`config.mk`:
```
export PLATFORM = ihp-sg13g2
export DESIGN_NAME = bdd_tree_loader
export DESIGN_NICKNAME = d
export VERILOG_FILES = /design/src/rtl/bdd_pkg.sv /design/src/rtl/bdd_byte_packer.sv /design/src/rtl/bdd_tree_loader.sv
export SDC_FILE = /design/constraint.sdc
export NUM_CORES = 1
export LEC_CHECK = 0
export ABC_AREA = 0
export BUFFER_PORTS_ARGS = -buffer_cell sg13g2_buf_2
export CORE_MARGIN = 20
export CORE_UTILIZATION = 57
export CTS_CLUSTER_SIZE = 4
export DETAILED_ROUTE_END_ITERATION = 10
export GPL_TIMING_DRIVEN = 0
export PLACE_DENSITY = 0.92
export SKIP_LAST_GASP = 1
export SYNTH_ARGS = -nofsm -noshare
export SYNTH_HDL_FRONTEND = slang
export SYNTH_HIERARCHICAL = 1
export SYNTH_SLANG_ARGS = --single-unit
export TNS_END_PERCENT = 50
```
`constraint.sdc`:
```
create_clock -name clk -period 2.49 [get_ports clk]
set_input_delay 0.498 -clock clk [delete_from_list [all_inputs] [get_ports clk]]
set_output_delay 0.498 -clock clk [all_outputs]
set_load 0.01 [all_outputs]
```
`src/rtl/bdd_pkg.sv`:
```
// rtl/bdd_pkg.sv - shared FSM states, record geometry and child-word field offsets
// Child-word offsets are shared with the traversal engine that reads the same RAM.
package bdd_pkg;

  typedef enum logic [2:0] {
    ST_IDLE,
    ST_HDR,
    ST_COEF,
    ST_CHILD,
    ST_CSUM,
    ST_DONE,
    ST_ERR
  } state_e;

  localparam int unsigned COEF_BYTES  = 4;
  localparam int unsigned CHILD_BYTES = 3;
  localparam int unsigned CLASS_BIT   = 8;
  localparam int unsigned CHILD_HALF  = 9;

  localparam int unsigned CHILD_LEFT_LSB  = CHILD_HALF;
  localparam int unsigned CHILD_LEFT_MSB  = 2 * CHILD_HALF - 1;
  localparam int unsigned CHILD_RIGHT_LSB = 0;
  localparam int unsigned CHILD_RIGHT_MSB = CHILD_HALF - 1;

endpackage

```
`src/rtl/bdd_byte_packer.sv`:
```
// rtl/bdd_byte_packer.sv - MSB-first byte shift-in assembler with a byte counter
// Keeps only the low OUT_W-8 bits; leading bytes beyond OUT_W simply fall off the top.
module bdd_byte_packer #(
  parameter int unsigned NBYTES = 4,
  parameter int unsigned OUT_W  = 32
) (
  input  logic             clk,
  input  logic             rst_n,
  input  logic             clr,
  input  logic             shift_en,
  input  logic [7:0]       byte_in,
  output logic [OUT_W-1:0] word_next,
  output logic             at_last
);

  localparam int unsigned CW = (NBYTES > 1) ? $clog2(NBYTES) : 1;

  logic [OUT_W-9:0] word_q, word_d;
  logic [CW-1:0]    cnt_q, cnt_d;

  assign word_next = {word_q, byte_in};
  assign at_last   = (cnt_q == CW'(NBYTES - 1));

  always_comb begin
    word_d = word_q;
    cnt_d  = cnt_q;
    if (clr) begin
      word_d = '0;
      cnt_d  = '0;
    end else if (shift_en) begin
      word_d = word_next[OUT_W-9:0];
      cnt_d  = at_last ? '0 : cnt_q + CW'(1);
    end
  end

  always_ff @(posedge clk or negedge rst_n) begin
    if (!rst_n) begin
      word_q <= '0;
      cnt_q  <= '0;
    end else begin
      word_q <= word_d;
      cnt_q  <= cnt_d;
    end
  end

endmodule

```
`src/rtl/bdd_tree_loader.sv`:
```
// rtl/bdd_tree_loader.sv - byte-stream writer for the BDD node-coefficient and child-pointer RAMs
// Optional trailing XOR checksum byte enabled by defining BDD_LOADER_CSUM_EN.
module bdd_tree_loader
  import bdd_pkg::*;
#(
  parameter int unsigned NODE_WIDTH  = 32,
  parameter int unsigned CHILD_WIDTH = 18,
  parameter int unsigned ADDR_WIDTH  = 5,
  parameter int unsigned DEPTH       = 32
) (
  input  logic                  clk,
  input  logic                  rst_n,
  input  logic                  start,
  input  logic [7:0]            in_data,
  input  logic                  in_valid,
  output logic                  in_ready,
  output logic                  node_we,
  output logic [ADDR_WIDTH-1:0] node_addr,
  output logic [NODE_WIDTH-1:0] node_wdata,
  output logic                  child_we,
  output logic [ADDR_WIDTH-1:0] child_addr,
  output logic [CHILD_WIDTH-1:0] child_wdata,
  output logic                  busy,
  output logic                  done,
  output logic                  err,
  output logic [ADDR_WIDTH:0]   node_count
);

  state_e                 state_q, state_d;
  logic [ADDR_WIDTH:0]    count_q, count_d;
  logic [ADDR_WIDTH-1:0]  k_q, k_d;
  logic                   node_we_q, node_we_d;
  logic [ADDR_WIDTH-1:0]  node_addr_q, node_addr_d;
  logic [NODE_WIDTH-1:0]  node_wdata_q, node_wdata_d;
  logic                   child_we_q, child_we_d;
  logic [ADDR_WIDTH-1:0]  child_addr_q, child_addr_d;
  logic [CHILD_WIDTH-1:0] child_wdata_q, child_wdata_d;

  logic                   accept, pack_clr, coef_shift, child_shift;
  logic                   coef_at_last, child_at_last, last_node;
  logic [NODE_WIDTH-1:0]  coef_word;
  logic [CHILD_WIDTH-1:0] child_word;

  assign in_ready    = (state_q == ST_HDR) || (state_q == ST_COEF) ||
                       (state_q == ST_CHILD) || (state_q == ST_CSUM);
  assign busy        = in_ready;
  assign done        = (state_q == ST_DONE);
  assign err         = (state_q == ST_ERR);
  assign accept      = in_valid && in_ready;
  assign pack_clr    = start && ((state_q == ST_IDLE) || (state_q == ST_ERR));
  assign coef_shift  = accept && (state_q == ST_COEF);
  assign child_shift = accept && (state_q == ST_CHILD);
  assign last_node   = ({1'b0, k_q} + {{ADDR_WIDTH{1'b0}}, 1'b1}) == count_q;

  bdd_byte_packer #(.NBYTES(COEF_BYTES), .OUT_W(NODE_WIDTH)) u_coef_packer (
    .clk       (clk),
    .rst_n     (rst_n),
    .clr       (pack_clr),
    .shift_en  (coef_shift),
    .byte_in   (in_data),
    .word_next (coef_word),
    .at_last   (coef_at_last)
  );

  bdd_byte_packer #(.NBYTES(CHILD_BYTES), .OUT_W(CHILD_WIDTH)) u_child_packer (
    .clk       (clk),
    .rst_n     (rst_n),
    .clr       (pack_clr),
    .shift_en  (child_shift),
    .byte_in   (in_data),
    .word_next (child_word),
    .at_last   (child_at_last)
  );

`ifdef BDD_LOADER_CSUM_EN
  logic [7:0] csum_q, csum_d;

  // Every frame byte ahead of the checksum itself, header included.
  always_comb begin
    csum_d = csum_q;
    if (pack_clr) begin
      csum_d = '0;
    end else if (accept && (state_q != ST_CSUM)) begin
      csum_d = csum_q ^ in_data;
    end
  end

  always_ff @(posedge clk or negedge rst_n) begin
    if (!rst_n) begin
      csum_q <= '0;
    end else begin
      csum_q <= csum_d;
    end
  end
`endif

  always_comb begin
    state_d       = state_q;
    count_d       = count_q;
    k_d           = k_q;
    node_we_d     = 1'b0;
    node_addr_d   = node_addr_q;
    node_wdata_d  = node_wdata_q;
    child_we_d    = 1'b0;
    child_addr_d  = child_addr_q;
    child_wdata_d = child_wdata_q;
    case (state_q)
      ST_IDLE, ST_ERR: begin
        if (start) begin
          state_d = ST_HDR;
          k_d     = '0;
        end
      end
      ST_HDR: begin
        if (in_valid) begin
          if ((in_data == 8'd0) || ({1'b0, in_data} > 9'(DEPTH))) begin
            state_d = ST_ERR;
          end else begin
            count_d = (ADDR_WIDTH+1)'(in_data);
            k_d     = '0;
            state_d = ST_COEF;
          end
        end
      end
      ST_COEF: begin
        if (in_valid && coef_at_last) begin
          node_we_d    = 1'b1;
          node_addr_d  = k_q;
          node_wdata_d = coef_word;
          state_d      = ST_CHILD;
        end
      end
      ST_CHILD: begin
        if (in_valid && child_at_last) begin
          child_we_d    = 1'b1;
          child_addr_d  = k_q;
          child_wdata_d = child_word;
          if (last_node) begin
`ifdef BDD_LOADER_CSUM_EN
            state_d = ST_CSUM;
`else
            state_d = ST_DONE;
`endif
          end else begin
            k_d     = k_q + {{(ADDR_WIDTH-1){1'b0}}, 1'b1};
            state_d = ST_COEF;
          end
        end
      end
`ifdef BDD_LOADER_CSUM_EN
      ST_CSUM: begin
        if (in_valid) begin
          state_d = (in_data == csum_q) ? ST_DONE : ST_ERR;
        end
      end
`endif
      ST_DONE: state_d = ST_IDLE;
      default: state_d = ST_IDLE;
    endcase
  end

  always_ff @(posedge clk or negedge rst_n) begin
    if (!rst_n) begin
      state_q       <= ST_IDLE;
      count_q       <= '0;
      k_q           <= '0;
      node_we_q     <= 1'b0;
      node_addr_q   <= '0;
      node_wdata_q  <= '0;
      child_we_q    <= 1'b0;
      child_addr_q  <= '0;
      child_wdata_q <= '0;
    end else begin
      state_q       <= state_d;
      count_q       <= count_d;
      k_q           <= k_d;
      node_we_q     <= node_we_d;
      node_addr_q   <= node_addr_d;
      node_wdata_q  <= node_wdata_d;
      child_we_q    <= child_we_d;
      child_addr_q  <= child_addr_d;
      child_wdata_q <= child_wdata_d;
    end
  end

  assign node_we     = node_we_q;
  assign node_addr   = node_addr_q;
  assign node_wdata  = node_wdata_q;
  assign child_we    = child_we_q;
  assign child_addr  = child_addr_q;
  assign child_wdata = child_wdata_q;
  assign node_count  = count_q;

endmodule
```
# Word-level counts from Yosys, hierarchy flattened
# Cells that the tools add are included.
word_totals:
  reg_bits: 114
  input_bits: 12
  wordCells: 83
op_classes:
  n_addsub: 4
  order_cmp: 1
  n_eq_ne: 15
  n_mux: 27
  bitwise_logic: 1
  n_reduce_logical: 22
ops:
  columns: ["cell", "n"]
  rows:
  - ["24-bit two-way mux", 2]
  - ["5-bit two-way mux", 5]
  - ["10-bit two-way mux", 2]
  - ["3-bit two-way mux", 6]
  - ["5-bit one-hot mux with 3 select lines", 1]
  - ["2-bit two-way mux", 6]
  - ["3-bit one-hot mux with 4 select lines", 1]
  - ["3-bit equality test (second input constant)", 3]
  - ["8-bit by 6-bit greater-than comparator with 1-bit output (second input constant)", 1]
  - ["8-bit zero test", 1]
  - ["2-bit inequality test (second input constant)", 4]
  - ["5-bit by 1-bit adder with 6-bit output (second input constant)", 1]
  - ["3-bit by 2-bit equality test with 1-bit output (second input constant)", 2]
  - ["6-bit equality test", 1]
  - ["1-bit logical AND", 6]
  - ["6-bit AND reduction", 1]
  - ["5-bit by 1-bit adder with 5-bit output (second input constant)", 1]
  - ["1-bit logical OR", 5]
  - ["2-bit by 1-bit adder with 2-bit output (second input constant)", 2]
  - ["2-bit equality test (second input constant)", 2]
  - ["1-bit two-way mux", 4]
  - ["2-bit by 1-bit inequality test with 1-bit output (second input constant)", 2]
  - ["2-bit AND reduction", 2]
  - ["4-bit AND reduction", 1]
  - ["other kinds (7)", 8]

# Longest topological paths before layout
# Gate-level depths: netlist of run 1.
logic_depth:
  ltp_word: 8
  ltp_mapped: 8
  ltp_nobuf: 7

# Cells and area by module
# The synthesis of run 1 kept the hierarchy.
by_module_without_submodules:
  columns: ["mod", "instances", "cells_each", "area_each_um2", "seq_area_each_um2"]
  rows:
  - ["bdd_tree_loader", 1, 265, 6208.8, 3723.1]
  - ["bdd_byte_packer (u_coef_packer)", 1, 122, 2202.7, 1273.7]
  - ["bdd_byte_packer (u_child_packer)", 1, 61, 1027.0, 587.9]

# Worst setup path after synthesis of run 1
# No wires, ideal clock.
synth_path:
  kind: "input port to flip-flop"
  start: "in in_data[2]"
  end: "reg count_q[0], in the netlist node_count[0]"
  arrival_ns: 1.310
  required_time_ns: 2.368
  slack_ns: 1.058
  path_stages: 6
  n_path_buf: 1
  path_cell_list: "or4_1 nor2_1 xnor2_1 and4_1 buf_2 mux2_1"
synth_via:
  elab_chain_cells: 4
synth_rtl:
  columns: ["item", "line_no", "text"]
  rows:
  - ["from (decl)", "bdd_tree_loader.sv:14", "input logic [7:0] in_data,"]
  - ["8-bit by 6-bit greater-than comparator with 1-bit output / 8-bit zero test (equally long branches)", "bdd_tree_loader.sv:116", "if ((in_data == 8'd0) || ({1'b0, in_data} > 9'(DEPTH))) begin"]
  - ["1-bit logical OR (*)", "bdd_tree_loader.sv:116", null]
  - ["1-bit NOT (no source line) (*)", null, null]
  - ["3-bit AND reduction (no source line) (*)", null, null]
  - ["to (signal assigned)", "bdd_tree_loader.sv:175", "count_q <= count_d;"]
  - ["to (decl)", "bdd_tree_loader.sv:30", "logic [ADDR_WIDTH:0] count_q, count_d;"]
# Mark *: on every way between the ends. The rest lies on a longest branch, timed or not.
# A chain may end at the register's enable or synchronous reset.

# Worst setup path in the final report of run 1
layout_path:
  start: "reg state_q[1]"
  end: "reg child_addr_q[1], in the netlist child_addr[1]"
layout_via:
  elab_chain_cells: 2
layout_rtl:
  columns: ["item", "line_no", "text"]
  rows:
  - ["from (decl)", "bdd_tree_loader.sv:29", "state_e state_q, state_d;"]
  - ["from (signal assigned)", "bdd_tree_loader.sv:174", "state_q <= state_d;"]
  - ["3-bit by 2-bit equality test with 1-bit output", "bdd_tree_loader.sv:107", "case (state_q)"]
  - ["2-bit AND reduction (no source line)", null, null]
  - ["to (signal assigned)", "bdd_tree_loader.sv:181", "child_addr_q <= child_addr_d;"]
  - ["to (decl)", "bdd_tree_loader.sv:36", "logic [ADDR_WIDTH-1:0] child_addr_q, child_addr_d;"]
# Every way passes these cells.

==> reports/results.ini, run 1 <==
[status]
status = finished, violations left
violations = max-fanout violations

[floorplan]
die_x_um = 168.7
coreArea_um2 = 15990
start_util_pct = 59.04
num_rows = 33
die_area_um2 = 28450
die_h_um = 168.7
io_pins = 84
tap_cells = 0

[synth]
synthMuxAreaShare_pct = 13.11
synth_cells = 448
mappedNetlistNets = 460
synth_comb_area_leader = simple AND/OR/NAND/NOR gates
synth-simple-area-share_pct = 14.36
synth_area_leaders = dfrbpq_1, mux2_1, a21oi_1, nand2b_1, nand2_1
yosysWarnings = 5
avgSynthCellArea_um2 = 21.07
yosys.area.top_type = dfrbpq_1
synth.yosys.seq_area_share_pct = 59.17
synth_top_area_share_pct = 59.17
synth_cell_types = 34
synth-compound-area-share_pct = 6.055
synth.cell_area_um2 = 9439
synthFlopType = dfrbpq_1
ys_ff_latch = 114
yosys.area_share.xor_xnor_pct = 0.9227

[global_routing]
grt_use_total_pct = 9.157
grt_first_pass_wirelength_mm = 29.00
grt_pass1_vias = 4081
grt_max_degree = 17
overflow = 0
antenna_found_initial = 0

[cts]
cts_setup_buffers = 0
cts-root-buf = buf_4
clkSlewWorstSetupHoldPaths_ps = 30
clock_latency_ps = 420
cts.htree.levels = 5
cts_tree = done
cts_hold_buf = 0
clkSinkCount = 114
ctsResizeCount = 0
clockBufferDepth = 3
cts_buffers = 49

[worst_setup_path]
crit_chain = buf_4, buf_1, and2_1, buf_2, and2_1, and2_1, buf_8, buf_1, buf_8, buf_1, mux2_2
ff2ff_path_depth = 11
startpoint_type = flip-flop
critPathMaxFanout = 8
cp.arrival_ps = 2360
crit_type = reg -> reg
max_stage_delay_ps = 240
crit_slowest_cell = buf_1
worstSetupEndpointType = flip-flop
reg2reg_to = child_addr[1]$_DFFE_PN0P_
ff2ff_setup_slack_ps = 430
r2r_start = state_q[1]$_DFFE_PN0P_
cp.required_ps = 2790

[power_and_ir_drop]
p_leak_uw = 0.3767
power.density_nw_per_um2 = 618.1
irDropWorstVdd_mv = 5.019

[layout]
drive_above_1_share_pct = 25.75
finish.utilization_pct = 71.54
antenna_cells = 0
num-fill-cells = 659
final_nets = 637
syn_to_final_growth_pct = 21.17

[sta]
slew_viol_final = 0
setup_viol = 0
max_freq_ghz = 0.4855
hold_violations = 0
fin_setup_tns_ps = 0
fin_crit_ps = 2060
worst_slew_pin_slew_ps = 496.4
fin_crit_sh_pct = 82.71
drv_fanout = 1
worst_clock_skew_ps = 6.702
rsz0062_at_grt = no
slew_headroom_pct = 80.20

[route]
wl_per_cell_um = 29.87
route.detailed.drc = 0
route.vias.total = 4073
ant_nets = 0
finalWirelength_mm = 19.03
drt_iter0_drc = 334
drt-pass1-iter-count = 4
via_per_inst = 6.394

[place]
portBuffers = 83
place_hpwl_mm = 13.92
gp_congestion = 0.5535

[min_path]
hp-start = u_coef_packer/word_q[21]$_DFFE_PN0P_
min_to = u_coef_packer/word_q[21]$_DFFE_PN0P_
hp-class = reg -> reg
hold_depth = 2

[flow_run]
cap_violations = 0

[kinds of logic (layout without fill, tap and decap cells)]
kind of cell    Yosys count  count (layout)
simple gates            149             149
compound gates           62              62
xor+xnor                  6               6
flops                   114             114
mux                      68              68
buf+inv                  49             238
[synthesized netlist by cell type (5+ instances only)]
cell,number
and2_1,8
nor2b_1,9
o21ai_1,18
nand2_1,46
dfrbpq_1,114
nand3_1,7
mux2_1,66
buf_1,20
nor2_1,10
buf_4,5
nand2b_1,39
inv_1,6
buf_2,8
buf_8,8
a21oi_1,41
[layout make-up]
cell class	instances	area, µm²	area share [%]
Buffer	43	569.7	4.982
Clock buffer	49	856.4	7.488
Sequential cell	114	5585	48.83
Multi-Input combinational cell	285	3251	28.43
Clock inverter	14	76.20	0.6663
Inverter	6	32.66	0.2856
Timing Repair Buffer	126	1065	9.313
[sequential cells by signal, summed over array words and instances (netlist names)]
| signal | flops |
|---|---|
| child_addr | 5 |
| child_wdata | 18 |
| child_we | 1 |
| k_q | 5 |
| node_addr | 5 |
| node_count | 6 |
| node_wdata | 32 |
| node_we | 1 |
| state_q | 3 |
| u_child_packer/cnt_q | 2 |
| u_child_packer/word_q | 10 |
| u_coef_packer/cnt_q | 2 |
| u_coef_packer/word_q | 24 |
[critical path: cells and delay by family (launching register included)]
kind / cells / cell delay [ps]
multiplexers: 1 / 230
buffers and inverters: 7 / 1050
AND/OR/NAND/NOR: 3 / 480
flip-flops: 1 / 180
[routing by layer]
| metal | vias to the layer above | global-route usage (%) | routed length (µm) |
|---|---|---|---|
| Metal5 | - | 0 | 27 |
| Metal4 | 2 | 0.1446 | 1115 |
| Metal3 | 189 | 13.97 | 8313 |
| Metal2 | 1901 | 23.69 | 9571 |
| Metal1 | 1981 | - | - |
[report_power, final]
part,switching (µW),internal (µW),total [µW]
Sequential,302,3470,3780
Combinational,805,957,1760
Clock,561,968,1530
Total,1670,5400,7070
[worst max-delay path by stage]
| stage | start | end | slack, ps | cells after the start |
|---|---|---|---|---|
| after detailed placement | state_q[1]$_DFFE_PN0P_ | child_addr[1]$_DFFE_PN0P_ | 450 | 11 |
| final | state_q[1]$_DFFE_PN0P_ | child_addr[1]$_DFFE_PN0P_ | 430 | 11 |
| after floorplan | in_data[2] | node_count[0]$_DFFE_PN0P_ | 1060 | 6 |
| after global routing | state_q[1]$_DFFE_PN0P_ | child_addr[1]$_DFFE_PN0P_ | 310 | 11 |
| after global placement | rst_n | child_we$_DFF_PN0_ | 410 | 1 |
| after CTS | state_q[1]$_DFFE_PN0P_ | child_addr[1]$_DFFE_PN0P_ | 440 | 11 |
[cell usage in the layout, fill, tap and decap left out]
cell type and instances:
xor2_1 2, buf_16 2, buf_2 91, nand2_1 46, o21ai_1 18, nand2_2 1
or3_1 1, inv_1 20, buf_8 24, nand3_1 7, and4_1 4, buf_4 38
nor3_2 1, nor2b_1 9, nand2b_1 39, nor4_1 4, and2_1 8, a221oi_1 1
nor2b_2 1, a21oi_1 41, nand3b_1 4, nor2_1 10, or2_1 3, buf_1 63
nand4_1 2, nor3_1 4, nor4_2 2, dfrbpq_1 114, mux2_2 2, mux2_1 66
or3_2 2, xnor2_1 4, or4_1 1, a22oi_1 2
[per-stage QoR]
step | instance area, µm² | hold slack (ps) | cells | setup WS (ps) | total power (µW)
2_1_floorplan | 9439 | 280.0 | 448 | 1058 | 4821
3_3_place_gp | 10190 | 290.8 | 531 | 406.9 | 5390
3_5_place_dp | 10500 | 295.8 | 574 | 450.9 | 5543
4_1_cts | 11440 | 289.4 | 637 | 435.1 | 7086
5_1_grt | 11440 | 292.1 | 637 | 310.7 | 7369
6_report | 11440 | 311.2 | 637 | 430.5 | 7068
(Power assumes the default switching activity.)
==> run 2: changes to the inputs <==
Settings changed: ABC_AREA 0 to 1, CORE_UTILIZATION 57 to 56.
Clock period 2.49 ns to 1.9 ns, I/O delays scaled along.
==> reports/results.ini, run 2 <==
[worst_setup_path]
reg2reg_to = u_coef_packer/word_q[18]$_DFFE_PN0P_
cp.arrival_ps = 2090  ; -270 ps
startpoint_type = flip-flop
crit_type = reg -> reg
ff2ff_path_depth = 8  ; -3
cp.required_ps = 2190  ; -600 ps
critPathMaxFanout = 8  ; unchanged
worstSetupEndpointType = flip-flop
ff2ff_setup_slack_ps = 100  ; -330 ps
r2r_start = state_q[0]$_DFFE_PN0P_

[synth]
avgSynthCellArea_um2 = 19.39  ; -8.0%
yosysMostFrequentCell = dfrbpq_1
yosysWarnings = 5  ; unchanged
ys_ff_latch = 114  ; unchanged
synth_cell_types = 23  ; -32%
mappedNetlistNets = 471  ; +2.4%
synth.cell_area_um2 = 8901  ; -5.7%
synthTopCellsByCount = dfrbpq_1, nand2_1, mux2_1, inv_1, o21ai_1
synth_top_area_share_pct = 62.74  ; +3.6 points
synth_area_leaders = dfrbpq_1, mux2_1, nand2_1, o21ai_1, inv_1
yosys.area.top_type = dfrbpq_1
synthFlopType = dfrbpq_1
synth.yosys.seq_area_share_pct = 62.74  ; +3.6 points
synth_cells = 459  ; +2.5%

[layout]
layout_common_cells = dfrbpq_1, buf_2, nand2_1
drive_above_1_share_pct = 24.33  ; -1.4 points
layout_commonest_cell = dfrbpq_1
final_nets = 637  ; unchanged
num-fill-cells = 578  ; -12%
multiInputGateArea_um2 = 2769  ; -15%
regArea_um2 = 5585  ; unchanged
syn_to_final_growth_pct = 21.57
largest_reg_flops = 32  ; unchanged
antenna_cells = 0  ; unchanged
stdcell_count = 637  ; unchanged

[cts]
cts-root-buf = buf_4
cts_tree = done
clkSinkCount = 114  ; unchanged
cts_hold_buf = 0  ; unchanged
clock_latency_ps = 420  ; about the same
cts.htree.levels = 5  ; unchanged
clockBufferDepth = 3  ; unchanged
clkSlewWorstSetupHoldPaths_ps = 40  ; about the same
cts_buffers = 49  ; unchanged

[flow_run]
cap_violations = 0  ; unchanged

[min_path]
hp-class = in -> reg
hold_depth = 3  ; +1
hp-start = in_data[1]
min_to = node_count[1]$_DFFE_PN0P_

[sta]
fin_setup_tns_ps = 0  ; unchanged
worst_slew_pin_slew_ps = 550.1  ; +53.72 ps
max_freq_ghz = 0.5547  ; +14%
worst_clock_skew_ps = 7.970  ; +1.269 ps
drv_fanout = 1  ; unchanged
rsz0062_at_grt = no
hold_violations = 0  ; unchanged
setup_viol = 0  ; unchanged
slew_viol_final = 0  ; unchanged
slew_headroom_pct = 78.06  ; -2.1 points
fin_crit_ps = 1803  ; -256.7 ps
fin_crit_sh_pct = 94.89  ; +12 points

[power_and_ir_drop]
p_leak_uw = 0.3662  ; -2.8%
power.density_nw_per_um2 = 757.2  ; +23%
p_switching_uw = 2026  ; +21%
p_int_uw = 6167  ; +14%
pwr-share-comb_pct = 19.2  ; -5.7 points
swShare_pct = 24.73  ; +1.1 points
irDropWorstVdd_mv = 9.660  ; +92%
p_seq_share_pct = 55.8  ; +2.4 points
p_clk_share_pct = 24.9  ; +3.3 points

[route]
route.vias.total = 4111  ; +0.93%
wl_per_cell_um = 31.87  ; +6.7%
drt_iter0_drc = 361  ; +8.1%
ant_nets = 0  ; unchanged
finalWirelength_mm = 20.30  ; +6.7%
route.detailed.drc = 0  ; unchanged
via_per_inst = 6.454  ; +0.93%
drt-pass1-iter-count = 4  ; unchanged

[floorplan]
die_h_um = 166.1  ; -1.5%
tap_cells = 0  ; unchanged
coreArea_um2 = 15210  ; -4.8%
num_rows = 32  ; -3.0%
die_x_um = 166.1  ; -1.5%
io_pins = 84  ; unchanged
start_util_pct = 58.52  ; -0.52 points
die_area_um2 = 27580  ; -3.1%

[place]
gp_congestion = 0.5215  ; -5.8%
place_hpwl_mm = 13.44  ; -3.4%
portBuffers = 83  ; unchanged
dp_cells = 574  ; unchanged

[global_routing]
grt_max_degree = 17  ; unchanged
grt_pass1_vias = 4076  ; -0.12%
grt_use_total_pct = 9.914  ; +0.76 points
overflow = 0  ; unchanged
grt_first_pass_wirelength_mm = 30.77  ; +6.1%
antenna_found_initial = 0  ; unchanged

[status]
violations = max-fanout violations
status = finished, violations left

## run 2: changes by cell type after synthesis, moves of 6 or more
cell / before / now
inv_1: 6 / 49
nand2b_1: 39 / 1
a21oi_1: 41 / 15
nand2_1: 46 / 72
o21ai_1: 18 / 38
nor2_1: 10 / 27
mux2_1: 66 / 53
nand3_1: 7 / 18
and2_1: 8 / 0
buf_8: 8 / 2
nand4_1: 2 / 8
## run 2: logic make-up (layout without fill, tap and decap cells)
group                     Yosys count  in the layout  share of synthesized area (%)
xor gates and xnor gates            5              5                         0.8153
buffers and inverters              82            260                          6.156
and+or+nand+nor                   151            151                          13.96
DFF                               114            114                          62.74
AOI/OAI and AO/OA                  54             54                          5.523
muxes                              53             53                          10.80
## run 2: worst max path at each step
stage / from / end / slack [ps] / depth (start not counted)
6_report: state_q[0]$_DFFE_PN0P_ / u_coef_packer/word_q[18]$_DFFE_PN0P_ / 100 / 8
5_1_grt: state_q[1]$_DFFE_PN0P_ / child_addr[1]$_DFFE_PN0P_ / 10 / 10
4_1_cts: state_q[1]$_DFFE_PN0P_ / node_wdata[24]$_DFFE_PN0P_ / 120 / 8
3_5_place_dp: state_q[1]$_DFFE_PN0P_ / node_wdata[26]$_DFFE_PN0P_ / 190 / 8
3_3_place_gp: rst_n / node_addr[3]$_DFFE_PN0P_ / -30 / 1
2_1_floorplan: k_q[0]$_DFFE_PN0P_ / k_q[0]$_DFFE_PN0P_ / 630 / 8
## run 2: layout make-up
class                      instances  area share, %
sequential                       114          51.61
multi-input combinational        263          25.59
timing repair buffer             115          9.121
clock buffer                      49          7.914
inverter                          51          2.599
buffer                            31          2.465
clock inverter                    14         0.7042
## run 2: metrics by stage
stage	setup slack, ps	instance area (µm²)	util, %	hold WS, ps	total power (µW)
after global routing	12.95	10820	71.14	165.1	8489
final	97.15	10820	71.14	196.9	8194
after detailed placement	194.5	9887	64.99	282.1	6087
after CTS	123.4	10820	71.12	182.6	8166
after global placement	-31.28	9654	63.47	275.8	5950
after floorplan	630.0	8901	-	266.9	5373
## run 2: power groups by stage
stage,clock network (µW),registers (µW),logic (µW)
global route,2170,4620,1700
finish,2040,4570,1580
floorplan,0,4560,808
detailed placement,0,4580,1510
global placement,0,4550,1400
CTS,2030,4570,1560
## run 2: critical path, cell delays in order (launching register included)
cell and delay [ps]:
dfrbpq_1 220, inv_1 100, a21oi_1 160, nor3_1 470, nor2_2 260, buf_8 130
buf_1 160, nand2_1 80, o21ai_1 80
## run 2: routing by layer
layer	share of wire [%]	wire, µm	GRT usage [%]
Metal2	53	10860	27.12
Metal4	7.2	1453	0.4872
Metal3	39	7966	13.75
Metal5	0.12	24	0
## run 2: timing repair
| item | in CTS | in global routing |
|---|---|---|
| endpoints found under the hold margin | 0 | 0 |
| endpoints found under the setup margin | 0 | 7 |
| gates resized for setup | 0 | 1 |
| setup buffers | 0 | 0 |
==> run 3: changes to the inputs <==
Settings changed: CORE_UTILIZATION 56 to 57, PLACE_DENSITY 0.92 to 0.93.
Clock period 1.9 ns to 2.24 ns, I/O delays scaled along.
==> reports/results.ini, run 3 (synthesis results as in run 2) <==
[power_and_ir_drop]
p_leak_uw = 0.3595  ; -1.8%
irDropWorstVdd_mv = 10.10  ; +4.6%
finalPower_uw = 6995  ; -15%
power.density_nw_per_um2 = 646.1  ; -15%

[floorplan]
num_rows = 32  ; unchanged
die_h_um = 165.0  ; -0.67%
die_x_um = 165.0  ; -0.67%
tap_cells = 0  ; unchanged
start_util_pct = 58.97  ; +0.45 points
die_area_um2 = 27210  ; -1.3%
io_pins = 84  ; unchanged
coreArea_um2 = 15100  ; -0.76%

[worst_setup_path]
critPathBufInv = 5  ; +2
crit_slowest_cell = buf_1
cp_common_cell = buf_1
r2r_start = state_q[1]$_DFFE_PN0P_
startpoint_type = flip-flop
cp_top_family = buffers and inverters
crit_chain = inv_1, nor3_1, inv_1, nor2_1, buf_1, buf_1, buf_1, mux2_1
cp.arrival_ps = 2180  ; +90 ps
worstSetupEndpointType = flip-flop
cp.required_ps = 2540  ; +350 ps
crit_path_start = state_q[1]$_DFFE_PN0P_
critPathMaxFanout = 8  ; unchanged
max_stage_delay_ps = 320  ; -150 ps
crit_type = reg -> reg

[place]
gp_congestion = 0.4793  ; -8.1%
portBuffers = 83  ; unchanged
dp_cells = 575  ; +0.17%
dp_slack_ps = 531.2  ; +336.6 ps
place_hpwl_mm = 13.68  ; +1.8%

[global_routing]
grt_first_pass_wirelength_mm = 31.11  ; +1.1%
grt_pass1_vias = 4106  ; +0.74%
grt_max_degree = 17  ; unchanged
antenna_found_initial = 0  ; unchanged
overflow = 0  ; unchanged
grt_use_total_pct = 10.47  ; +0.56 points

[sta]
worst_slew_pin_slew_ps = 514.1  ; -36.06 ps
max_freq_ghz = 0.5338  ; -3.8%
fin_crit_ps = 1873  ; +70.49 ps
drv_fanout = 1  ; unchanged
setup_viol = 0  ; unchanged
slew_viol_final = 0  ; unchanged
fin_crit_sh_pct = 83.63  ; -11 points
rsz0062_at_grt = no
fin_setup_tns_ps = 0  ; unchanged
worst_clock_skew_ps = 17.08  ; +9.111 ps
post-route-worst-setup-slack_ps = 366.7  ; +269.5 ps
slew_headroom_pct = 79.50  ; +1.4 points
hold_violations = 0  ; unchanged

[cts]
clock_latency_ps = 440  ; +20 ps
clockBufferDepth = 3  ; unchanged
cts_hold_buf = 0  ; unchanged
ctsResizeCount = 0  ; unchanged
cts_setup_buffers = 0  ; unchanged
cts_buffers = 49  ; unchanged
clkSlewWorstSetupHoldPaths_ps = 40  ; about the same
cts.htree.levels = 5  ; unchanged
cts_tree = done
cts-root-buf = buf_4
clkSinkCount = 114  ; unchanged

[route]
drt-pass1-iter-count = 5  ; +1
ant_nets = 0  ; unchanged
route.vias.total = 4315  ; +5.0%
wl_per_cell_um = 32.90  ; +3.2%
route.detailed.drc = 0  ; unchanged
drt_iter0_drc = 337  ; -6.6%
via_per_inst = 6.763  ; +4.8%
finalWirelength_mm = 20.99  ; +3.4%

[layout]
finish.utilization_pct = 71.72  ; +0.58 points
stdcell_count = 638  ; +0.16%
drive_above_1_share_pct = 24.14  ; -0.19 points
layout_common_cells = dfrbpq_1, buf_2, nand2_1
largest_reg_flops = 32  ; unchanged
antenna_cells = 0  ; unchanged
syn_to_final_growth_pct = 21.63  ; about the same
layout_commonest_cell = dfrbpq_1
final_nets = 638  ; +0.16%

[status]
status = finished, violations left
violations = max-fanout violations

[min_path]
hp-class = in -> reg
hp-start = in_data[4]

[flow_run]
cap_violations = 0  ; unchanged

run 3: changes by cell type in the layout (fill, tap and decap cells not counted), sizes merged:
cell  before  now
buf      195  196
run 3: where the power goes:
group          switching [µW]  internal, µW
sequential                291          3600
combinational             808           558
clock                     664          1080
total                    1760          5230
run 3: stage by stage:
step                hold WS [ps]  area, µm²
global placement           276.5       9654
finish                     250.4      10830
CTS                        242.4      10830
global route               214.9      10830
detailed placement         279.6       9894
floorplan                  266.9       8901
run 3: metal layers:
metal   wire [µm]  up-vias  track usage (%)
Metal1          -     1927                -
Metal2      11020     2072            29.42
Metal3       8165      312            13.92
Metal4       1776        4           0.4053
Metal5         24        -                0
run 3: tightest hold or removal path, cell delays in order:
cell	delay [ps]
buf_2	90
nand3_1	60
o21ai_1	50
run 3: final timing paths:
path                                                         to  slack, ps  cells after the start
min reg2reg                                  k_q[2]$_DFFE_PN0P_        310                      2
max                                  node_wdata[26]$_DFFE_PN0P_        370                      8
max in group asynchronous           child_wdata[10]$_DFFE_PN0P_        960                      6
min                         u_coef_packer/word_q[4]$_DFFE_PN0P_        250                      3
max reg2reg                          node_wdata[26]$_DFFE_PN0P_        370                      8
min in group asynchronous  u_coef_packer/word_q[18]$_DFFE_PN0P_        490                      3
run 3: layout make-up:
type / count / area (µm²)
inverters: 51 / 281.2
plain buffers: 31 / 266.7
flip-flops and latches: 114 / 5585
fillers: 559 / 4269
clock inverters: 14 / 76.20
clock buffers: 49 / 856.4
multi-input cells: 263 / 2769
repair buffers: 116 / 992.5
